[src/rtl/req_arbiter_4_pkg.sv]
// Shared types and constants for the four-way request arbiter.
package req_arbiter_4_pkg;

  localparam int N_REQ = 4;
  localparam int ID_W  = 2;

  typedef enum logic [1:0] {
    IDLE    = 2'b00,
    GRANT   = 2'b01,
    RECOVER = 2'b10
  } arbState_e;

  // Expand a requester index into its one-hot grant vector.
  function automatic logic [N_REQ-1:0] idToOnehot(input logic [ID_W-1:0] id);
    logic [N_REQ-1:0] vec;
    vec     = '0;
    vec[id] = 1'b1;
    return vec;
  endfunction

endpackage

[src/rtl/req_arbiter_4_sel.sv]
// Combinational requester selector: fixed priority (highest index wins)
// or round-robin search starting at a given index and wrapping 3 -> 0.
module pri_sel4
  import req_arbiter_4_pkg::*;
(
  input  logic [N_REQ-1:0] req,
  input  logic [ID_W-1:0]  start,
  input  logic             rr,
  output logic [N_REQ-1:0] sel_onehot,
  output logic [ID_W-1:0]  sel_id,
  output logic             sel_valid
);

  logic [ID_W-1:0] idx;

  // Pick the winning requester; in fixed mode later (higher) indices overwrite earlier ones.
  always_comb begin
    idx       = '0;
    sel_id    = '0;
    sel_valid = 1'b0;
    if (rr) begin
      for (int k = 0; k < N_REQ; k++) begin
        idx = start + ID_W'(k);
        if (!sel_valid && req[idx]) begin
          sel_id    = idx;
          sel_valid = 1'b1;
        end
      end
    end else begin
      for (int i = 0; i < N_REQ; i++) begin
        if (req[i]) begin
          sel_id    = ID_W'(i);
          sel_valid = 1'b1;
        end
      end
    end
    sel_onehot = sel_valid ? idToOnehot(sel_id) : '0;
  end

endmodule

[src/rtl/req_arbiter_4.sv]
// Four-requester arbiter with fixed/round-robin selection, a bounded hold
// time that force-releases a grant, and a dead RECOVER cycle between grants.
module req_arbiter_4
  import req_arbiter_4_pkg::*;
#(
  parameter int MAX_HOLD = 8,
  parameter int HOLD_W   = 8
) (
  input  logic             clk,
  input  logic             rst_n,
  input  logic [N_REQ-1:0] req,
  input  logic             mode,
  output logic [N_REQ-1:0] gnt,
  output logic [ID_W-1:0]  gnt_id,
  output logic             busy,
  output logic             timeout
);

  localparam logic [HOLD_W-1:0] MaxHoldC = HOLD_W'(MAX_HOLD);

  arbState_e         state_q;
  logic [HOLD_W-1:0] holdCnt_q;
  logic [ID_W-1:0]   lastId_q;
  logic              ready_q;
  logic [N_REQ-1:0]  gnt_q;
  logic [ID_W-1:0]   gntId_q;
  logic              busy_q;
  logic              timeout_q;

  logic [ID_W-1:0]   startId;
  logic [N_REQ-1:0]  selOnehot;
  logic [ID_W-1:0]   selId;
  logic              selValid;

  assign startId = lastId_q + ID_W'(1);

  pri_sel4 uSel (
    .req        (req),
    .start      (startId),
    .rr         (mode),
    .sel_onehot (selOnehot),
    .sel_id     (selId),
    .sel_valid  (selValid)
  );

  // Arbiter FSM with registered grant outputs; ready_q holds off any grant
  // on the first edge after reset release.
  always_ff @(posedge clk or negedge rst_n) begin
    if (!rst_n) begin
      state_q   <= IDLE;
      holdCnt_q <= '0;
      lastId_q  <= 2'b11;
      ready_q   <= 1'b0;
      gnt_q     <= '0;
      gntId_q   <= '0;
      busy_q    <= 1'b0;
      timeout_q <= 1'b0;
    end else begin
      ready_q   <= 1'b1;
      timeout_q <= 1'b0;
      case (state_q)
        IDLE: begin
          if (ready_q && selValid) begin
            state_q   <= GRANT;
            gnt_q     <= selOnehot;
            gntId_q   <= selId;
            lastId_q  <= selId;
            busy_q    <= 1'b1;
            holdCnt_q <= HOLD_W'(1);
          end
        end
        GRANT: begin
          if (!req[gntId_q]) begin
            state_q   <= RECOVER;
            gnt_q     <= '0;
            gntId_q   <= '0;
            busy_q    <= 1'b0;
            holdCnt_q <= '0;
          end else if (holdCnt_q == MaxHoldC) begin
            state_q   <= RECOVER;
            gnt_q     <= '0;
            gntId_q   <= '0;
            busy_q    <= 1'b0;
            holdCnt_q <= '0;
            timeout_q <= 1'b1;
          end else begin
            holdCnt_q <= holdCnt_q + HOLD_W'(1);
          end
        end
        RECOVER: begin
          state_q <= IDLE;
        end
        default: begin
          state_q   <= IDLE;
          gnt_q     <= '0;
          gntId_q   <= '0;
          busy_q    <= 1'b0;
          holdCnt_q <= '0;
        end
      endcase
    end
  end

  assign gnt     = gnt_q;
  assign gnt_id  = gntId_q;
  assign busy    = busy_q;
  assign timeout = timeout_q;

endmodule

[config.mk]
export PLATFORM = asap7
export DESIGN_NAME = req_arbiter_4
export DESIGN_NICKNAME = d
export VERILOG_FILES = /design/src/rtl/req_arbiter_4_pkg.sv /design/src/rtl/req_arbiter_4_sel.sv /design/src/rtl/req_arbiter_4.sv
export SDC_FILE = /design/constraint.sdc
export NUM_CORES = 1
export LEC_CHECK = 0
export BUFFER_PORTS_ARGS = -buffer_cell BUFx2_ASAP7_75t_R
export CAP_MARGIN = 20
export CORE_MARGIN = 1.2
export CORE_UTILIZATION = 40
export CORNER = WC
export DETAILED_ROUTE_END_ITERATION = 8
export PLACE_DENSITY = 0.64
export SLEW_MARGIN = 20
export SYNTH_ARGS = -nofsm -noshare
export SYNTH_HDL_FRONTEND = slang
export SYNTH_SLANG_ARGS = --single-unit
[constraint.sdc]
# times in ps, capacitances in fF
create_clock -name clk -period 634 [get_ports clk]
set_input_delay 126.8 -clock clk [delete_from_list [all_inputs] [get_ports clk]]
set_output_delay 126.8 -clock clk [all_outputs]
set_load 2 [all_outputs]
==> impl_metrics.tcl, run 1 <==
set metrics [dict create \
    outcome "finished clean" \
    cts_setup_buffers 0 \
    netlist_area_um2 19.2 \
    num_rows 25 \
    die_area_um2 86.9 \
    grt_pass1_vias 1238 \
    numCtsBuffers 3 \
    placed_cell_area_um2 21.6 \
    fillers 267 \
    core_area_um2 46.3 \
    synthTopCellsByArea "DFFASRHQNx1 (42%), INVx1 (4.6%), NOR2x1 (4.6%), AO32x1 (4.3%), AND2x2 (3.7%)" \
    final_common_cell "TIEHIx1" \
    insertion_delay_ps 69 \
    multi_input_area_um2 9.23 \
    sequentialPowerShare_pct 39.3 \
    area_growth_pct 14.3 \
    cts_resized 0 \
    firstDrtPassIters 2 \
    drc_errors 0 \
    intPower_uw 69.5 \
    ys_types 33 \
    clk_pin_slew_ps 54 \
    ys_warn_count 1 \
    ys_seq_elements 21 \
    setup_violations 0 \
    fin_area_um2 21.9 \
    slew_violations 0 \
    crit_required_ps 676 \
    grt_max_degree 22 \
    rsz0062_at_grt "false" \
    pin_count 15 \
    hold_class "in -> async" \
    r2r_slack_ps 213 \
    p_sw_uw 49.1 \
    gp_congestion 0.516 \
    clockRootBuffer "BUFx2" \
    yosysSeqAreaShare_pct 41.5 \
    cts_tree "built" \
    clk_path_buf_depth 2 \
    final_cell_mix "TIEHIx1 (22), DFFASRHQNx1 (21), INVx1 (20)" \
    synthDominantCellAreaShare_pct 41.5 \
    finClkSkew_ps 6.98 \
    grt_pass1_wl_um 546 \
    wl_um 323 \
    wl_m4_um 23 \
    min_period_ps 421 \
    ctsHoldBuffers 0 \
    startpoint_type "flip-flop" \
    combPwrFrac_pct 49.0 \
    nets 174 \
    holdWs_ps 70.8 \
    fmax_mhz 2380 \
    first_iter_violations 17 \
    dp_hpwl_um 248 \
    clock_power_share_pct 11.7 \
    crit_type "reg -> reg" \
    h-tree-depth 1 \
    hold_viol_final 0 \
    avgSynthCellArea_um2 0.140 \
    viasPerCell 6.02 \
    m2_length_um 125 \
    diodes 0 \
    gr-total-overflow 0 \
    crit_path_max_fanout 11 \
    layout-drive-gt1-share_pct 28.9 \
    worst_pin_slew_ps 149 \
    ff_latch_area_um2 7.96 \
    grt_use_total_pct 4.80 \
    power.density_nw_per_um2 5420 \
    io_buffers 14 \
    slew_headroom_pct 53.3 \
    cap_violations 0 \
    initial_core_util_pct 41.4 \
    fp.dieW_um 9.32 \
    vias 1300 \
    antenna_left 0 \
    p_leak_nw 188 \
    netlist_instances 137 \
    fp.dieH_um 9.32 \
    wl_per_cell_um 1.50 \
    swShare_pct 41.3 \
    finalCritPeriodShare_pct 66.4 \
    yosysTopAreaCell "DFFASRHQNx1" \
    clock-sinks 21 \
    worstPathArrival_ps 463 \
    wl_m3_um 165 \
    worst_ir_drop_vdd_mv 1.01 \
    tns_ps 0 \
    cp-end-kind "flip-flop" \
]
==> per-layer routing <==
layer	vias to the layer above	GRT usage, %	part of all wire (%)
M1	504	-	-
M2	736	10.1	39
M3	49	10.0	51
M4	11	1.17	7.1
M5	0	1.99	2.5
M6	0	0	0
M7	-	0	0
==> final timing paths <==
check	from	end	cells after the start
worst max-delay path	holdCnt_q[0]	gnt[0]	5
max in group asynchronous	rst_n	lastId_q[1]	1
worst min-delay path	rst_n	gnt_id[1]	1
worst min register to register	gnt[1]	gnt[1]	2
worst max register to register	holdCnt_q[0]	gnt[0]	5
min in group clk	gnt[1]	gnt[1]	2
==> cells in the mapped netlist <==
| library cell | instances |
|---|---|
| DFFASRHQNx1 | 21 |
| INVx1 | 20 |
| NOR2x1 | 10 |
| AND2x2 | 8 |
| AO21x1 | 8 |
| AO32x1 | 7 |
| NAND2x1 | 6 |
| BUFx3 | 5 |
| OA21x2 | 4 |
| OAI21x1 | 4 |
| OR2x2 | 4 |
| AND3x1 | 3 |
| AND4x1 | 3 |
| AO22x1 | 3 |
| BUFx2 | 3 |
| XNOR2x2 | 3 |
| AND5x1 | 2 |
| AO211x2 | 2 |
| AO221x1 | 2 |
| AOI21x1 | 2 |
| BUFx6f | 2 |
| INVx2 | 2 |
| OA211x2 | 2 |
| OR3x1 | 2 |
| AND2x4 | 1 |
| AND4x2 | 1 |
| AO31x2 | 1 |
| AOI221x1 | 1 |
| NAND3x1 | 1 |
| OA31x2 | 1 |
| OR4x2 | 1 |
| OR5x1 | 1 |
| TIEHIx1 | 1 |
==> state kept, by name (all words and copies together) (netlist names) <==
signal / count
lastId_q: 2
ready_q: 1
gnt: 4
state_q: 2
busy: 1
holdCnt_q: 8
gnt_id: 2
timeout: 1
==> critical path, cell delays in order (launching register included) <==
cell and delay [ps]:
DFFASRHQNx1 129, NAND2x1 34, OR5x1 47, AND4x2 74, OR2x2 59, AO32x1 47
==> final cells by class <==
cell class / count / share of cell area [%]
Sequential cell: 21 / 36.3
Timing Repair Buffer: 14 / 4.66
Tap cell: 50 / 6.65
Tie cell: 22 / 4.39
Clock buffer: 4 / 1.33
Inverter: 22 / 4.52
Multi-Input combinational cell: 83 / 42.1
==> logic make-up after synthesis <==
logic type / synth area share, %
compound gates: 24.3
xor+xnor: 2.51
buf+inv: 10.1
flops: 41.5
other cells: 0.228
simple gates: 21.3
==> power by group through the flow <==
stage                     logic (mW)  clock network (mW)  registers (mW)
after detailed placement      0.0587                   0          0.0475
after global placement        0.0581                   0          0.0474
after floorplan               0.0571                   0          0.0441
after CTS                     0.0588              0.0144          0.0468
final                         0.0582              0.0139          0.0466
after global routing          0.0622              0.0154          0.0476
==> stage by stage <==
| step | std cells | utilization [%] | power [mW] | worst slack [ps] |
|---|---|---|---|---|
| 6_report | 216 | 47.3 | 0.119 | 213 |
| 5_1_grt | 216 | 47.3 | 0.125 | 196 |
| 4_1_cts | 216 | 47.3 | 0.120 | 213 |
| 3_5_place_dp | 212 | 46.7 | 0.106 | 174 |
| 3_3_place_gp | 212 | 46.7 | 0.105 | 177 |
| 2_1_floorplan | 158 | - | 0.101 | 185 |
(Power assumes the default switching activity.)
==> run 2: changes to the inputs <==
--- a/config.mk
+++ b/config.mk
@@ -5,13 +5,14 @@
 export SDC_FILE = /design/constraint.sdc
 export NUM_CORES = 1
 export LEC_CHECK = 0
+export ABC_AREA = 1
 export BUFFER_PORTS_ARGS = -buffer_cell BUFx2_ASAP7_75t_R
 export CAP_MARGIN = 20
 export CORE_MARGIN = 1.2
 export CORE_UTILIZATION = 40
 export CORNER = WC
 export DETAILED_ROUTE_END_ITERATION = 8
-export PLACE_DENSITY = 0.64
+export PLACE_DENSITY = 0.63
 export SLEW_MARGIN = 20
 export SYNTH_ARGS = -nofsm -noshare
 export SYNTH_HDL_FRONTEND = slang
==> constraint.sdc (replaced) <==
# times in ps, capacitances in fF
create_clock -name clk -period 439 [get_ports clk]
set_input_delay 87.8 -clock clk [delete_from_list [all_inputs] [get_ports clk]]
set_output_delay 87.8 -clock clk [all_outputs]
set_load 2 [all_outputs]
==> impl_metrics.tcl, run 2 <==
set metrics [dict create \
    layout-drive-gt1-share_pct 31.4 \
    ys_seq_elements 21 \
    grt_pass1_vias 1425 \
    cts_tree "built" \
    clk_pin_slew_ps 58 \
    synth_adder_area_share_pct 0 \
    wl_um 374 \
    synthDominantCellAreaShare_pct 34.5 \
    fin_area_um2 27.9 \
    power.density_nw_per_um2 10400 \
    pin_count 15 \
    final_common_cell "INVx1" \
    synth_flop_cell "DFFASRHQNx1" \
    firstDrtPassIters 2 \
    finClkSkew_ps 8.97 \
    die_area_um2 100 \
    p_leak_nw 264 \
    ys_types 32 \
    startpoint_type "flip-flop" \
    clk_path_buf_depth 2 \
    clock-sinks 21 \
    ys_top_cells_by_count "INVx1 (33), OAI21x1 (23), NAND2x1 (22), DFFASRHQNx1 (21), NOR2x1 (13)" \
    drc_errors 0 \
    netlist_area_um2 23.1 \
    wl_m4_um 35 \
    core_area_um2 54.7 \
    synth-compound-area-share_pct 24.0 \
    ff_latch_area_um2 7.96 \
    ys_warn_count 1 \
    dp_hpwl_um 315 \
    hold_viol_final 0 \
    area_growth_pct 21.0 \
    num_rows 27 \
    largest_reg_flops 8 \
    yosys.area_share.simple_pct 26.4 \
    hold_class "in -> async" \
    first_iter_violations 21 \
    fillers 313 \
    wl_m3_um 163 \
    m2_length_um 170 \
    synthTopCellsByArea "DFFASRHQNx1 (34%), OAI21x1 (12%), NAND2x1 (8.3%), INVx1 (6.3%), NOR2x1 (4.9%)" \
    synth_comb_area_leader "simple AND/OR/NAND/NOR gates" \
    yosysTopAreaCell "DFFASRHQNx1" \
    gp_congestion 0.552 \
    crit_path_max_fanout 6 \
    outcome "finished clean" \
    antenna_left 0 \
    netlist_instances 180 \
    diodes 0 \
    insertion_delay_ps 71 \
    async_reset_ff_share_pct 100 \
    place_ws_ps -3.95 \
    largest_register "holdCnt_q" \
    grt_max_degree 22 \
    placed_cell_area_um2 26.9 \
    clockRootBuffer "BUFx2" \
    vias 1588 \
    grt_pass1_wl_um 635 \
    numCtsBuffers 3 \
    min_period_ps 437 \
    cp-end-kind "flip-flop" \
    setup_ws_ps 1.74 \
    h-tree-depth 1 \
    rsz0062_at_grt "true" \
    synth_xor_area_share_pct 5.56 \
    finalCritPeriodShare_pct 99.6 \
    grt_use_total_pct 4.86 \
    slew_headroom_pct 54.0 \
    multi_input_area_um2 13.0 \
    setup_violations 0 \
    fmax_mhz 2290 \
    slew_violations 0 \
    nets 237 \
    avgSynthCellArea_um2 0.128 \
    worstPathArrival_ps 482 \
    crit_type "reg -> reg" \
    worst_ir_drop_vdd_mv 2.65 \
    io_buffers 14 \
    worst_pin_slew_ps 147 \
    viasPerCell 5.61 \
    yosysMostFrequentCell "INVx1" \
    wl_per_cell_um 1.32 \
    fp.dieW_um 10.0 \
    crit_required_ps 484 \
    yosysSeqAreaShare_pct 34.5 \
    final_cell_mix "INVx1 (32), BUFx2 (31), OAI21x1 (23)" \
    ctsHoldBuffers 0 \
    initial_core_util_pct 42.2 \
    gr-total-overflow 0 \
    fp.dieH_um 10.0 \
    finalCoreUtilization_pct 51.1 \
    cap_violations 0 \
]
## run 2: through the flow
stage / power [mW] / setup TNS, ps / hold WS (ps) / instances
2_1_floorplan: 0.220 / 0 / 45.0 / 201
3_3_place_gp: 0.252 / -8.10 / 83.9 / 273
3_5_place_dp: 0.252 / -7.85 / 84.1 / 273
4_1_cts: 0.293 / 0 / 29.5 / 283
5_1_grt: 0.305 / -88.8 / 28.4 / 283
6_report: 0.291 / 0 / 29.0 / 283
## run 2: cell type report
class | instances | area share [%]
tie | 22 | 3.44
inverter | 34 | 5.48
clock buffer | 4 | 1.51
multi-input combinational | 116 | 46.5
sequential | 21 | 28.5
tap | 54 | 5.64
timing repair buffer | 32 | 8.98
## run 2: kinds of logic after synthesis
kind of cell	count (synthesis)
AOI/OAI and AO/OA	48
other	1
xor gates and xnor gates	8
DFF	21
buffers and inverters	42
and+or+nand+nor	60
## run 2: worst max-delay path: stages, from the launching register on
cell and delay [ps]:
DFFASRHQNx1 103, BUFx6f 41, XNOR2x2 65, OAI21x1 21, NAND2x1 28, AOI21x1 35, BUFx2 38, AOI21x1 15
AOI21x1 22, NAND2x1 23, OAI21x1 20
## run 2: power breakdown
| part | internal [mW] | switching (mW) |
|---|---|---|
| registers | 0.0508 | 0.00992 |
| clock network | 0.0130 | 0.0133 |
| logic | 0.0882 | 0.116 |
## run 2: what timing repair did
| action | in CTS | in global routing |
|---|---|---|
| setup buffers | 5 | 0 |
| gates resized for setup | 2 | 2 |
| pin swaps | 5 | 7 |
| endpoints found under the setup margin | 5 | 10 |
| gates cloned | 1 | 0 |
## run 2: per-layer routing
layer,share of wire (%),up-vias,track usage [%]
M1,-,642,-
M7,0,-,0
M2,45,871,12.4
M6,0,0,0
M5,1.3,0,0.636
M3,44,68,8.71
M4,9.4,7,1.88
## run 2: final timing paths
kind,from,to,slack [ps],cells past startpoint
worst max-delay path,lastId_q[0],gnt[0],2,10
worst min-delay path,rst_n,gnt_id[0],29,1
worst max register to register,lastId_q[0],gnt[0],2,10
worst min register to register,busy,busy,83,1
max in group asynchronous,rst_n,lastId_q[0],331,1
min in group clk,mode,gnt[3],62,3
==> run 3: changes to the inputs <==
--- a/config.mk
+++ b/config.mk
@@ -13,6 +13,7 @@
 export CORNER = WC
 export DETAILED_ROUTE_END_ITERATION = 8
 export PLACE_DENSITY = 0.63
+export SETUP_SLACK_MARGIN = 40.0
 export SLEW_MARGIN = 20
 export SYNTH_ARGS = -nofsm -noshare
 export SYNTH_HDL_FRONTEND = slang
==> constraint.sdc (replaced) <==
# times in ps, capacitances in fF
create_clock -name clk -period 515 [get_ports clk]
set_input_delay 103 -clock clk [delete_from_list [all_inputs] [get_ports clk]]
set_output_delay 103 -clock clk [all_outputs]
set_load 2 [all_outputs]
==> impl_metrics.tcl, run 3 (synthesis gave the netlist of run 2 again) <==
set metrics [dict create \
    clk_pin_slew_ps 58 \
    crit_slowest_cell "DFFASRHQNx1" \
    use_m3_pct 8.42 \
    worst_pin_slew_ps 146 \
    critical_path.startpoint "lastId_q[0]" \
    crit_type "reg -> reg" \
    io_buffers 14 \
    cp-end-kind "flip-flop" \
    fp.dieW_um 10.0 \
    insertion_delay_ps 71 \
    combPwrFrac_pct 67.3 \
    cp_top_family "flip-flops" \
    final_common_cell "INVx1" \
    tns_ps 0 \
    p_leak_nw 245 \
    gr-usage-m4_pct 1.92 \
    die_area_um2 100 \
    worstPathArrival_ps 506 \
    numCtsBuffers 3 \
    gr-max-usage-layer "M2" \
    finalCoreUtilization_pct 48.9 \
    r2r_slack_ps 53 \
    finalPower_uw 228 \
    finClkSkew_ps 8.78 \
    p_sw_uw 114 \
    rsz0062_at_grt "true" \
    r2r_end "gnt[3]" \
    clockRootBuffer "BUFx2" \
    drc_errors 0 \
    grt_pass1_vias 1365 \
    final_cell_mix "INVx1 (33), OAI21x1 (23), NAND2x1 (22), TIEHIx1 (22)" \
    cts_setup_buffers 0 \
    min_period_ps 462 \
    slew_violations 0 \
    antenna_left 0 \
    outcome "finished clean" \
    vias 1549 \
    clock_power_share_pct 9.8 \
    cts_tree "built" \
    crit_path_end "gnt[3]" \
    intPower_uw 114 \
    grt_max_degree 22 \
    gr-total-overflow 0 \
    nets 224 \
    sequentialPowerShare_pct 22.9 \
    slew_headroom_pct 54.4 \
    crit_path_max_incr_delay_ps 109 \
    core_area_um2 54.7 \
    clock-sinks 21 \
    fp.dieH_um 10.0 \
    wl_um 367 \
    wl_per_cell_um 1.36 \
    power.density_nw_per_um2 8540 \
    grt_use_total_pct 4.77 \
    clk_path_buf_depth 2 \
    fmax_mhz 2160 \
    cp_num_cells 9 \
    grt_util_m2_pct 12.3 \
    rr_worst_depth 9 \
    hold_class "in -> async" \
    finalCritPeriodShare_pct 89.7 \
    cts_resized 0 \
    setup_ws_ps 52.8 \
    worst_ir_drop_vdd_mv 1.99 \
    largest_register "holdCnt_q" \
    area_growth_pct 15.8 \
    diodes 0 \
    initial_core_util_pct 42.2 \
    crit_buf_inv 1 \
    swShare_pct 49.9 \
    startpoint_type "flip-flop" \
    layout-drive-gt1-share_pct 26.4 \
    dp_hpwl_um 307 \
    hold_viol_final 0 \
    firstDrtPassIters 2 \
    crit_required_ps 559 \
    grt_pass1_wl_um 621 \
    num_rows 27 \
    first_iter_violations 30 \
    crit_path_max_fanout 7 \
    largest_reg_flops 8 \
    cap_violations 0 \
    viasPerCell 5.74 \
    r2r-start "lastId_q[0]" \
    setup_violations 0 \
    path_common_cell "OAI21x1" \
    gp_congestion 0.518 \
    place_ws_ps 43.6 \
    crit_chain "BUFx3 > XOR2x2 > OAI21x1 > NAND2x1 > AOI21x1 > AND2x2 > OAI21x1 > NAND2x2 > OAI21x1" \
    pin_count 15 \
    h-tree-depth 1 \
    ctsHoldBuffers 0 \
]
-- run 3: changes by cell type in the layout (fill, tap and decap cells not counted), sizes merged --
cell	before	now
BUF	36	23
-- run 3: power by group through the flow --
stage / Sequential, mW / Combinational, mW / Clock, mW
6_report: 0.0523 / 0.154 / 0.0223
3_3_place_gp: 0.0533 / 0.154 / 0
2_1_floorplan: 0.0526 / 0.135 / 0
4_1_cts: 0.0523 / 0.154 / 0.0226
3_5_place_dp: 0.0533 / 0.154 / 0
5_1_grt: 0.0530 / 0.162 / 0.0237
-- run 3: final cells by class --
class / instances / area, um^2
clock buffers: 4 / 0.423
fillers: 310 / 28.0
inverters: 34 / 1.50
multi-input cells: 116 / 12.9
flip-flops and latches: 21 / 7.96
well taps: 54 / 1.57
tie cells: 22 / 0.962
repair buffers: 19 / 1.40
-- run 3: worst min path at each step --
| stage | to | slack [ps] |
|---|---|---|
| global placement | busy | 85 |
| finish | holdCnt_q[6] | 43 |
| CTS | holdCnt_q[5] | 45 |
| detailed placement | busy | 84 |
| floorplan | lastId_q[0] | 60 |
| global route | holdCnt_q[6] | 44 |
-- run 3: routing by layer --
layer / share of wire, % / wire length (um)
M7: 0 / 0
M6: 0 / 0
M5: 1.1 / 4
M4: 8.4 / 31
M3: 43 / 159
M2: 47 / 172
-- run 3: metrics by stage --
stage / cell area [um^2] / instances / hold WS (ps)
floorplan: 24.0 / 201 / 60.2
global placement: 26.3 / 266 / 85.2
detailed placement: 26.3 / 266 / 83.5
CTS: 26.7 / 270 / 45.1
global route: 26.7 / 270 / 44.3
finish: 26.7 / 270 / 43.4
